File: config.mk
export PLATFORM = asap7
export DESIGN_NAME = ex_muldiv_unit
export DESIGN_NICKNAME = d
export VERILOG_FILES = /design/src/rtl/ex_muldiv_unit.sv
export SDC_FILE = /design/constraint.sdc
export NUM_CORES = 1
export LEC_CHECK = 0
export BUFFER_PORTS_ARGS = -buffer_cell BUFx4_ASAP7_75t_R
export CAP_MARGIN = 30
export CORE_UTILIZATION = 50
export CORNER = TC
export CTS_CLUSTER_DIAMETER = 8
export DETAILED_ROUTE_END_ITERATION = 8
export PLACE_DENSITY = 0.76
export SLEW_MARGIN = 10
export SYNTH_ARGS = -nofsm -noshare
export SYNTH_HDL_FRONTEND = slang
export SYNTH_SLANG_ARGS = --single-unit
export TNS_END_PERCENT = 5
File: constraint.sdc
# times in ps, capacitances in fF
create_clock -name clk -period 960 [get_ports clk]
set_input_delay 144 -clock clk [delete_from_list [all_inputs] [get_ports clk]]
set_output_delay 144 -clock clk [all_outputs]
set_load 5 [all_outputs]
File: src/rtl/ex_muldiv_unit.sv
// ex_muldiv_unit: iterative RISC-V M-extension execute unit.
// One shift-add (multiply) or restoring-subtract (divide) step per cycle,
// 32 steps per operation. Divide-by-zero and signed overflow complete
// without iterating.
//
// Ports:
//   clk, resetn        rising-edge clock, synchronous active-low reset
//   start_in           request from ID/EX to begin an operation
//   op_in[2:0]         funct3: MUL MULH MULHSU MULHU DIV DIVU REM REMU
//   operand_a_in       rs1 (multiplicand / dividend)
//   operand_b_in       rs2 (multiplier / divisor)
//   rd_address_in      destination register
//   flush_in           abort the in-flight operation
//   result_out         operation result (held outside the result cycle)
//   result_valid_out   one-cycle writeback strobe
//   rd_address_out     destination of the completed operation
//   stall_out          holds the IF/ID and ID/EX registers
module ex_muldiv_unit (
  input  logic        clk,
  input  logic        resetn,
  input  logic        start_in,
  input  logic [2:0]  op_in,
  input  logic [31:0] operand_a_in,
  input  logic [31:0] operand_b_in,
  input  logic [4:0]  rd_address_in,
  input  logic        flush_in,
  output logic [31:0] result_out,
  output logic        result_valid_out,
  output logic [4:0]  rd_address_out,
  output logic        stall_out
);

  typedef enum logic [1:0] {
    IDLE,
    RUN,
    DONE
  } state_t;

  state_t      state;
  logic [2:0]  op_q;
  logic [4:0]  rd_q;
  logic [4:0]  count_q;
  logic        neg_q;
  logic [31:0] addend_q;   // multiplicand magnitude, or divisor magnitude
  logic [63:0] acc_q;      // {partial product | remainder, multiplier | quotient}
  logic        valid_q;

  // Decode of the incoming request
  logic        is_div_in;
  logic        a_signed_in;
  logic        b_signed_in;
  logic        a_neg_in;
  logic        b_neg_in;
  logic [31:0] a_mag_in;
  logic [31:0] b_mag_in;
  logic        neg_in;
  logic        div_zero_in;
  logic        overflow_in;
  logic        bypass_in;
  logic [31:0] special_in;

  always_comb begin
    is_div_in   = op_in[2];
    a_signed_in = (op_in == 3'b001) || (op_in == 3'b010) ||
                  (op_in == 3'b100) || (op_in == 3'b110);
    b_signed_in = (op_in == 3'b001) || (op_in == 3'b100) || (op_in == 3'b110);
    a_neg_in    = a_signed_in && operand_a_in[31];
    b_neg_in    = b_signed_in && operand_b_in[31];
    a_mag_in    = a_neg_in ? (32'd0 - operand_a_in) : operand_a_in;
    b_mag_in    = b_neg_in ? (32'd0 - operand_b_in) : operand_b_in;
    // Remainder follows the dividend; product and quotient follow the xor
    neg_in      = (is_div_in && op_in[1]) ? a_neg_in : (a_neg_in ^ b_neg_in);
    div_zero_in = is_div_in && (operand_b_in == '0);
    overflow_in = is_div_in && !op_in[0] &&
                  (operand_a_in == 32'h8000_0000) && (operand_b_in == '1);
    bypass_in   = div_zero_in || overflow_in;
    if (div_zero_in) begin
      special_in = op_in[1] ? operand_a_in : '1;
    end else begin
      special_in = op_in[1] ? '0 : 32'h8000_0000;
    end
  end

  // One iteration step and the sign-corrected final result
  logic [32:0] mul_sum;
  logic [63:0] mul_next;
  logic [33:0] div_trial;
  logic [63:0] div_next;
  logic [63:0] acc_next;
  logic [63:0] prod_final;
  logic [31:0] quo_final;
  logic [31:0] rem_final;
  logic [31:0] final_result;

  always_comb begin
    mul_sum   = {1'b0, acc_q[63:32]} + (acc_q[0] ? {1'b0, addend_q} : 33'd0);
    mul_next  = {mul_sum, acc_q[31:1]};
    // Trial subtract of divisor from {remainder, next dividend bit}; a
    // negative result restores by keeping the plain shifted value.
    div_trial = {1'b0, acc_q[63:32], acc_q[31]} - {2'b00, addend_q};
    div_next  = div_trial[33] ? {acc_q[62:0], 1'b0}
                              : {div_trial[31:0], acc_q[30:0], 1'b1};
    acc_next  = op_q[2] ? div_next : mul_next;

    prod_final = neg_q ? (64'd0 - acc_next) : acc_next;
    quo_final  = neg_q ? (32'd0 - acc_next[31:0]) : acc_next[31:0];
    rem_final  = neg_q ? (32'd0 - acc_next[63:32]) : acc_next[63:32];

    if (op_q[2]) begin
      final_result = op_q[1] ? rem_final : quo_final;
    end else begin
      final_result = (op_q[1:0] == 2'b00) ? prod_final[31:0] : prod_final[63:32];
    end
  end

  always_ff @(posedge clk) begin
    if (!resetn) begin
      state          <= IDLE;
      op_q           <= '0;
      rd_q           <= '0;
      count_q        <= '0;
      neg_q          <= 1'b0;
      addend_q       <= '0;
      acc_q          <= '0;
      valid_q        <= 1'b0;
      result_out     <= '0;
      rd_address_out <= '0;
    end else begin
      case (state)
        IDLE: begin
          valid_q <= 1'b0;
          if (start_in && !flush_in) begin
            op_q    <= op_in;
            rd_q    <= rd_address_in;
            neg_q   <= neg_in;
            count_q <= '0;
            if (bypass_in) begin
              state          <= DONE;
              valid_q        <= 1'b1;
              result_out     <= special_in;
              rd_address_out <= rd_address_in;
            end else begin
              state <= RUN;
              if (is_div_in) begin
                addend_q <= b_mag_in;
                acc_q    <= {32'd0, a_mag_in};
              end else begin
                addend_q <= a_mag_in;
                acc_q    <= {32'd0, b_mag_in};
              end
            end
          end
        end

        RUN: begin
          if (flush_in) begin
            state <= IDLE;
          end else begin
            acc_q <= acc_next;
            if (count_q == 5'd31) begin
              state          <= DONE;
              valid_q        <= 1'b1;
              result_out     <= final_result;
              rd_address_out <= rd_q;
            end else begin
              count_q <= count_q + 5'd1;
            end
          end
        end

        DONE: begin
          valid_q <= 1'b0;
          state   <= IDLE;
        end

        default: begin
          valid_q <= 1'b0;
          state   <= IDLE;
        end
      endcase
    end
  end

  // A flush arriving in the result cycle must still cancel the writeback,
  // so the registered strobe is gated by the live flush.
  assign result_valid_out = valid_q && !flush_in;

  assign stall_out = resetn &&
                     (((state == IDLE) && start_in && !flush_in) || (state == RUN));

endmodule

==> results.yml, run 1 <==
finish:
  final_util: 0.523
  final_nets: 2724
  final_area_um2: 324
  antenna_cells: 0
  regArea_um2: 43.8
  drive_above_1_share: 0.435
  fill_cells: 3060
  multiInputGateArea_um2: 245
  area_growth_pct: 3.71
worst_setup_path:
  cp-end-kind: "flip-flop"
  crit_fanout: 17
  crit_buf_inv: 1
  start_kind: "flip-flop"
  cpPeakStageDelay_ps: 95
  cp_slowest_cell: "AO22x1"
  worstPathCellList: "INVx1 > OA211x2 > AOI211x1 > AO21x1 > AO21x2 > AO22x1 > OA211x2 > OR3x1 > AND5x2 > AND5x1 > AND4x1 > AO211x2 > AO21x1 > AO32x1 > OA21x2"
  crit_arrival_ps: 866
  required_ps: 1024
  criticalPathCategory: "flip-flop to flip-flop"
  critical-path-top-delay-family: "compound AO/OA/AOI/OAI gates"
synth:
  synth_ff_type: "DFFHQNx1"
  ys_seq_area_frac: 0.140
  ys_ff_latch: 150
  synth_top_area_frac: 0.140
  netlist_top_cells_count: "AO21x1 (244), AND2x2 (205), XNOR2x2 (202)"
  ys_types: 48
  synthCells: 2711
  synth_area_leaders: "DFFHQNx1 (14%), XNOR2x2 (10%), AO21x1 (6.8%)"
  synth.largest_area_cell: "DFFHQNx1"
  async_reset_ff_frac: 0
  synth.most_common_cell: "AO21x1"
  syn_avg_cell_area_um2: 0.115
  synth_area_um2: 312
  yosys_warnings: 1
  syn_nets: 2789
placement:
  dp_slack_ps: 127
  placed_area_um2: 316
  gp_congestion: 0.636
  io_buffers: 114
  dp_hpwl_um: 6930
floorplan:
  core_area_um2: 620
  die_w_um: 27.0
  start_util: 0.504
  io_pins: 115
  core.rowCount: 92
  dieArea_um2: 729
  die_h_um: 27.0
clocking:
  clock_latency_ps: 90
  clk_pin_slew_worst_paths_ps: 14
  cts_setup_buffers: 0
  cts_tree: "built"
  cts_buffers: 17
  post_cts_resized: 0
  cts_hold_buf: 0
  cts_buffer_depth: 2
  cts_max_level: 4
  cts-root-buf: "BUFx8"
  cts.sinks: 150
route:
  wirelength_um: 8890
  drc: 0
  wl_per_cell_um: 3.13
  num_vias: 26800
  vias_per_cell: 9.42
  initialDrtViolationCount: 718
  drt_first_pass_iters: 4
  ant_nets: 0
power_and_ir_drop:
  pwr_density_cell_mw_per_mm2: 2870
  power_mw: 0.930
  leakage_nw: 312
  worst_ir_drop_vdd_mv: 1.42
sta:
  hold_viol_final: 0
  layout_setup_ws_ps: 158
  slew_headroom: 0.198
  slew_violations: 0
  finalSetupViolCount: 0
  fin_crit_ps: 802
  tightest_slew_ps: 257
  fin_tns_setup_ps: 0
  rsz0062_at_grt: "false"
  skew_ps: 16.9
  fmax_mhz: 1250
  period_share: 0.835
grt:
  track_usage: 0.140
  grt_pass1_vias: 23200
  grt_max_degree: 90
  overflow: 0
  grt_pass1_wl_um: 13000
run_status:
  status: "finished, final reports clean"
min_path:
  min_path_type: "flip-flop to flip-flop"
run:
  drv_cap: 0
## power breakdown
part           switching [mW]  internal (mW)
clock network          0.0930          0.157
logic                   0.232          0.214
registers              0.0275          0.205
total                   0.353          0.576
## kinds of logic after synthesis
logic type,synth area share
flops,0.140
simple gates,0.295
fa+ha+maj,0.0160
buf+inv,0.0761
compound gates,0.346
xor+xnor,0.127
## per-layer routing
metal  routed length (um)  track usage  up-vias  part of all wire
M5                    266       0.0301        5             0.030
M6                      6            0        0           0.00068
M2                   2930        0.310    14600              0.33
M3                   4440        0.294     2273              0.50
M1                      -            -     9660                 -
M4                   1250       0.0459      224              0.14
M7                      0            0        -                 0
## worst register-to-register path, delay by kind of cell, from the launching register on
kind,cells,stage delay [ps]
compound gates,10,432
buf+inv,1,34
flops,1,90
simple gates,4,223
## final cells by class
type / instances / area share
Multi-Input combinational cell: 2188 / 0.756
Tap cell: 184 / 0.0166
Sequential cell: 150 / 0.135
Clock inverter: 10 / 0.00414
Inverter: 140 / 0.0191
Timing Repair Buffer: 149 / 0.0481
Clock buffer: 22 / 0.0210
## placed cells by master (no fill, tap or decap), types with 54 or more instances in the layout
cell	count
BUFx4	114
OAI21x1	54
DFFHQNx1	147
AO21x1	244
AOI211x1	56
NAND2x1	168
OA211x2	150
AOI21x1	56
NOR2x1	134
XNOR2x2	202
INVx1	136
OA21x2	160
AND2x2	205
AND3x1	128
OR2x2	95
OR3x1	106
## per-stage QoR
stage / cells / hold slack [ps]
floorplan: 2711 / 54.5
global placement: 2809 / 56.0
detailed placement: 2811 / 58.6
CTS: 2843 / 59.4
global route: 2843 / 60.4
finish: 2843 / 58.5
## registers in the layout (all words and copies together), names as in the netlist
name,flops
acc_q,64
addend_q,32
result_out,32
count_q,5
rd_address_out,5
rd_q,5
op_q,3
state,2
neg_q,1
valid_q,1
## path summary, 6_finish.rpt
path | startpoint | endpoint | slack (ps) | cells past startpoint
min | rd_address_out[1] | rd_address_out[1] | 58 | 1
min reg2reg | rd_address_out[1] | rd_address_out[1] | 58 | 1
max reg2reg | addend_q[2] | result_out[28] | 158 | 15
max | addend_q[2] | result_out[28] | 158 | 15
Power figures use the tool's default switching activity.
==> run 2: changes to the inputs <==
--- a/config.mk
+++ b/config.mk
@@ -5,13 +5,14 @@
 export SDC_FILE = /design/constraint.sdc
 export NUM_CORES = 1
 export LEC_CHECK = 0
+export ABC_AREA = 1
 export BUFFER_PORTS_ARGS = -buffer_cell BUFx4_ASAP7_75t_R
 export CAP_MARGIN = 30
 export CORE_UTILIZATION = 50
 export CORNER = TC
 export CTS_CLUSTER_DIAMETER = 8
 export DETAILED_ROUTE_END_ITERATION = 8
-export PLACE_DENSITY = 0.76
+export PLACE_DENSITY = 0.79
 export SLEW_MARGIN = 10
 export SYNTH_ARGS = -nofsm -noshare
 export SYNTH_HDL_FRONTEND = slang
==> constraint.sdc (replaced) <==
# times in ps, capacitances in fF
create_clock -name clk -period 700 [get_ports clk]
set_input_delay 105 -clock clk [delete_from_list [all_inputs] [get_ports clk]]
set_output_delay 105 -clock clk [all_outputs]
set_load 5 [all_outputs]
==> run 2 against run 1 <==
Effect of this change:
- count of clock-buffer cells in the layout is 2 higher
- sequential share of layout area fell by 1.4 points
- via count up 4.0%
- die area increased by 8.7%
- largest cell class unchanged
- sequential power rose by 24%
- largest power group unchanged
- core utilization rose by 1.2 points
- sequential cell count did not move
- non-clock buffer count increased by 21
- worst setup slack got worse by 140 ps
- combinational power increased by 22%
- highest routed layer is now M7
- cell area increased by 12%
- clock power up 56%
==> results.yml, run 2 <==
sta:
  rsz0062_at_grt: "false"
  fmax_mhz: 1480
  hold_viol_final: 0
  tightest_slew_ps: 290
  fin_crit_ps: 677
  slew_violations: 0
  skew_ps: 8.68
  finalSetupViolCount: 0
  slew_headroom: 0.0947
  fin_tns_setup_ps: 0
  period_share: 0.967
finish:
  fill_cells: 3724
  antenna_cells: 0
  final_area_um2: 361
  largestRegisters: "acc_q: 64 flops, addend_q: 32 flops, result_out: 32 flops"
  area_growth_pct: 5.71
  final_util: 0.535
  final_nets: 3365
  layout_commonest_cell: "NAND2x1"
  drive_above_1_share: 0.230
  layout_common_cells: "NAND2x1 (445), INVx1 (431), AOI21x1 (412)"
  largest_register_ffs: 64
  top_register: "acc_q"
synth:
  syn_nets: 3332
  netlist_top_cells_count: "NAND2x1 (445), INVx1 (436), AOI21x1 (412)"
  synth_ff_type: "DFFHQNx1"
  synth_area_leaders: "AOI21x1 (14%), DFFHQNx1 (13%), NAND2x1 (11%)"
  ys_seq_area_frac: 0.128
  yosys_warnings: 1
  async_reset_ff_frac: 0
  synth.most_common_cell: "NAND2x1"
  synth_area_um2: 342
  ys_types: 49
  ys_ff_latch: 150
  synth.largest_area_cell: "AOI21x1"
  synthCells: 3254
  syn_avg_cell_area_um2: 0.105
  synth_top_area_frac: 0.141
power_and_ir_drop:
  pwr_density_cell_mw_per_mm2: 3380
  leakage_nw: 342
  worst_ir_drop_vdd_mv: 2.01
route:
  wirelength_um: 9420
  vias_per_cell: 7.87
  dr_wl_m3_um: 4700
  initialDrtViolationCount: 448
  ant_nets: 0
  drt_first_pass_iters: 4
  drc: 0
  wl_per_cell_um: 2.66
  num_vias: 27900
  wl_m2_um: 3150
  wl_m4_um: 1330
run_status:
  status: "finished, final reports clean"
floorplan:
  io_pins: 115
  die_w_um: 28.1
  core.rowCount: 96
  die_h_um: 28.1
  start_util: 0.506
  dieArea_um2: 792
  core_area_um2: 676
worst_setup_path:
  crit_arrival_ps: 752
  crit_start: "acc_q[39]"
  start_kind: "flip-flop"
  crit_fanout: 20
  required_ps: 775
  timing.rr.start: "acc_q[39]"
  cp-end-kind: "flip-flop"
  criticalPathCategory: "flip-flop to flip-flop"
clocking:
  cts_max_level: 4
  cts.sinks: 150
  clock_latency_ps: 87
  cts-root-buf: "BUFx8"
  clk_pin_slew_worst_paths_ps: 15
  cts_tree: "built"
  cts_hold_buf: 0
  cts_setup_buffers: 0
  cts_buffers: 17
  post_cts_resized: 0
  cts_buffer_depth: 2
min_path:
  min_path_type: "input pin to flip-flop"
  worstHoldStart: "rd_address_in[2]"
placement:
  gp_congestion: 0.673
  dp_hpwl_um: 7770
  placed_area_um2: 352
  io_buffers: 114
grt:
  grt_pass1_vias: 24000
  grt_max_degree: 71
  track_usage: 0.141
  grt_pass1_wl_um: 13800
  overflow: 0
run:
  drv_cap: 0
[run 2: changes by cell type after synthesis, moves of 84 or more]
cell / change
AOI21x1: +356
XOR2x2: +136
OA211x2: -135
OR3x1: -84
OR2x2: -84
XNOR2x2: -177
OAI21x1: +191
NAND2x1: +277
BUFx2: -92
INVx1: +298
NOR2x1: +255
[run 2: area by class of cell]
| class | count | area [um^2] | share of cell area |
|---|---|---|---|
| multi-input combinational | 2488 | 263 | 0.728 |
| sequential | 150 | 43.8 | 0.121 |
| inverter | 460 | 20.7 | 0.0572 |
| timing repair buffer | 170 | 17.4 | 0.0480 |
| clock buffer | 24 | 7.81 | 0.0216 |
| tap | 241 | 7.03 | 0.0194 |
| clock inverter | 8 | 1.79 | 0.00496 |
[run 2: power by group]
| part | internal, mW | switching, mW | leakage, nW | total, mW |
|---|---|---|---|---|
| combinational | 0.215 | 0.329 | 295 | 0.544 |
| clock | 0.250 | 0.140 | 13.7 | 0.389 |
| sequential | 0.273 | 0.0161 | 33.5 | 0.289 |
| total | 0.739 | 0.484 | 342 | 1.22 |
[run 2: stage by stage]
stage / total power, mW / cells / hold WS (ps) / setup slack [ps]
2_1_floorplan: 0.755 / 3254 / 61.4 / 124
3_3_place_gp: 0.828 / 3509 / 66.1 / 51.4
3_5_place_dp: 0.831 / 3509 / 66.6 / 47.1
4_1_cts: 1.21 / 3541 / 57.2 / 42.6
5_1_grt: 1.25 / 3541 / 55.5 / 5.32
6_report: 1.22 / 3541 / 60.4 / 23.0
[run 2: final timing paths]
kind / endpoint / slack (ps) / depth (start not counted)
setup / recovery: result_out[27] / 23 / 21
hold / removal: rd_q[2] / 60 / 2
setup reg to reg: result_out[27] / 23 / 21
hold reg to reg: rd_address_out[4] / 65 / 2
[run 2: kinds of logic (layout without fill, tap and decap cells)]
family / after synthesis / in the layout / share of synthesized area
AND/OR/NAND/NOR: 1184 / 1184 / 0.323
adder cells (fa/ha/maj): 4 / 4 / 0.00196
flip-flops: 150 / 150 / 0.128
buffers and inverters: 616 / 662 / 0.103
AO/OA/AOI/OAI: 1084 / 1084 / 0.343
XOR/XNOR: 216 / 216 / 0.102
[run 2: per-layer routing]
layer | vias up | GRT usage | share of wire
M1 | 10500 | - | -
M4 | 185 | 0.0450 | 0.14
M3 | 2082 | 0.293 | 0.50
M5 | 6 | 0.0259 | 0.024
M2 | 15100 | 0.317 | 0.33
M6 | 2 | 0.000155 | 0.00053
M7 | - | 0.00119 | 0.00074
[run 2: worst max-delay path: stages, from the launching register on]
cell,delay [ps]
DFFHQNx1,74
INVx1,38
NAND2x1,30
AOI21x1,24
AOI21x1,31
INVx2,17
AOI21x1,28
OAI21x1,22
AOI21x1,27
BUFx3,52
NOR2x1,29
OAI21x1,44
NOR2x1,38
NAND2x1,31
NOR2x1,27
NAND2x1,18
OAI21x1,15
NAND2x1,27
XOR2x1,31
OAI21x1,14
NAND2x1,21
AOI21x1,11
==> run 3: changes to the inputs <==
--- a/config.mk
+++ b/config.mk
@@ -8,11 +8,11 @@
 export ABC_AREA = 1
 export BUFFER_PORTS_ARGS = -buffer_cell BUFx4_ASAP7_75t_R
 export CAP_MARGIN = 30
-export CORE_UTILIZATION = 50
+export CORE_UTILIZATION = 45
 export CORNER = TC
 export CTS_CLUSTER_DIAMETER = 8
 export DETAILED_ROUTE_END_ITERATION = 8
-export PLACE_DENSITY = 0.79
+export PLACE_DENSITY = 0.73
 export SLEW_MARGIN = 10
 export SYNTH_ARGS = -nofsm -noshare
 export SYNTH_HDL_FRONTEND = slang
==> run 3 against run 2 <==
Effect of this change:
- via count is essentially flat
- largest power group unchanged
- die area grew 10%
- first-iteration DRC count up 2.9%
- count of clock-buffer cells in the layout down 6
==> results.yml, run 3 (synthesis gave the netlist of run 2 again) <==
clocking:
  cts_buffers: 17
  cts.sinks: 150
  cts_tree: "built"
  cts_hold_buf: 0
  cts_max_level: 4
  cts_buffer_depth: 2
  clock_latency_ps: 87
  clk_pin_slew_worst_paths_ps: 15
  cts-root-buf: "BUFx8"
  post_cts_resized: 0
  cts_setup_buffers: 0
sta:
  hold_viol_final: 0
  rsz0062_at_grt: "false"
  tightest_slew_ps: 251
  fin_crit_ps: 675
  fmax_mhz: 1480
  finalSetupViolCount: 0
  whs_ps: 59.3
  skew_ps: 8.17
  fin_tns_setup_ps: 0
  slew_violations: 0
  slew_headroom: 0.217
  period_share: 0.965
grt:
  grt_max_degree: 77
  overflow: 0
  grt_pass1_vias: 24300
  track_usage: 0.131
  grt_pass1_wl_um: 14000
finish:
  drive_above_1_share: 0.231
  top_register: "acc_q"
  layout_common_cells: "NAND2x1 (445), INVx1 (431), AOI21x1 (412)"
  largest_register_ffs: 64
  largestRegisters: "acc_q: 64 flops, addend_q: 32 flops, result_out: 32 flops"
  final_cell_count_no_fill: 3557
  final_nets: 3369
  antenna_cells: 0
  fill_cells: 4052
  area_growth_pct: 5.69
  layout_commonest_cell: "NAND2x1"
worst_setup_path:
  cp_common_cell: "NAND2x1"
  cp_slowest_cell: "DFFHQNx1"
  criticalPathCategory: "flip-flop to flip-flop"
  cpPeakStageDelay_ps: 87
  start_kind: "flip-flop"
  required_ps: 771
  worstPathCellList: "XOR2x1 > INVx2 > NAND2x1 > NOR2x1 > AND2x4 > INVx3 > NOR2x2 > INVx2 > OAI21x1 > BUFx10 > NAND2x1 > AND2x2 > AOI21x1 > NOR2x1 > NAND2x1 > NAND2x1 > INVx3 > NOR2x2 > NAND2x1 > XOR2x1 > AOI21x1 > OAI21x1 > AOI21x1"
  cp-end-kind: "flip-flop"
  crit_arrival_ps: 747
  crit_fanout: 42
floorplan:
  dieArea_um2: 874
  core.rowCount: 101
  start_util: 0.456
  io_pins: 115
  die_w_um: 29.6
  core_area_um2: 750
  die_h_um: 29.6
route:
  dr_wl_m3_um: 4730
  num_vias: 27900
  drt_first_pass_iters: 4
  top_layer: "M7"
  wl_per_cell_um: 2.69
  ant_nets: 0
  vias_per_cell: 7.83
  wirelength_um: 9580
  drc: 0
  wl_m4_um: 1320
  wl_m2_um: 3290
  initialDrtViolationCount: 461
placement:
  dp_hpwl_um: 7920
  placed_cells: 3524
  io_buffers: 114
  gp_congestion: 0.628
power_and_ir_drop:
  leakage_nw: 340
  combPwrFrac: 0.471
  pwr_density_cell_mw_per_mm2: 3200
  worst_ir_drop_vdd_mv: 1.95
  swShare: 0.422
  power.internal_mw: 0.668
  seq_power_share: 0.250
  p_clk_frac: 0.278
  p_sw_mw: 0.488
min_path:
  min_path_type: "input pin to flip-flop"
run_status:
  status: "finished, final reports clean"
run:
  drv_cap: 0
## run 3: cell types whose count changed in the layout (fill, tap and decap cells not counted)
cell,before,now
BUFx24,5,0
CKINVDCx6p67,3,4
INVx8,0,1
BUFx3,45,47
INVx3,9,11
CKINVDCx8,0,1
INVx6,3,1
BUFx16f,16,17
INVx5,0,2
CKINVDCx5p33,1,2
## run 3: area by class of cell
class | instances | area [um^2] | share of cell area
Sequential cell | 150 | 43.8 | 0.121
Timing Repair Buffer | 174 | 18.1 | 0.0500
Inverter | 460 | 20.7 | 0.0572
Clock buffer | 18 | 5.42 | 0.0150
Tap cell | 253 | 7.38 | 0.0204
Multi-Input combinational cell | 2488 | 263 | 0.728
Clock inverter | 14 | 3.05 | 0.00843
## run 3: per-layer routing
metal	track usage	vias up
M7	0	-
M6	0	2
M5	0.0251	6
M4	0.0450	188
M3	0.273	2008
M2	0.295	15100
M1	-	10500
## run 3: worst paths after layout
path                          from  slack (ps)           endpoint  depth (start not counted)
setup / recovery      addend_q[18]          25     result_out[21]                         23
hold / removal    rd_address_in[3]          59            rd_q[3]                          2
setup reg to reg      addend_q[18]          25     result_out[21]                         23
hold reg to reg            rd_q[1]          65  rd_address_out[1]                          2
## run 3: worst max-delay path, delay by kind of cell, from the launching register on
| family | cells | cell delay, ps |
|---|---|---|
| compound gates | 5 | 83 |
| simple gates | 11 | 280 |
| flops | 1 | 87 |
| xor+xnor | 2 | 72 |
| buf+inv | 5 | 95 |
## run 3: power groups by stage
| stage | clock network (mW) | logic (mW) | registers (mW) |
|---|---|---|---|
| after floorplan | 0 | 0.465 | 0.290 |
| after global placement | 0 | 0.534 | 0.296 |
| after detailed placement | 0 | 0.536 | 0.296 |
| after CTS | 0.321 | 0.538 | 0.289 |
| after global routing | 0.331 | 0.562 | 0.289 |
| final | 0.321 | 0.545 | 0.289 |
## run 3: through the flow
stage          worst slack, ps  instance area [um^2]  power, mW   util
3_5_place_dp              59.6                   353      0.833  0.470
4_1_cts                   56.4                   361       1.15  0.482
2_1_floorplan              124                   342      0.755      -
6_report                  24.6                   361       1.16  0.482
5_1_grt                   13.4                   361       1.18  0.482
3_3_place_gp              63.6                   353      0.831  0.470
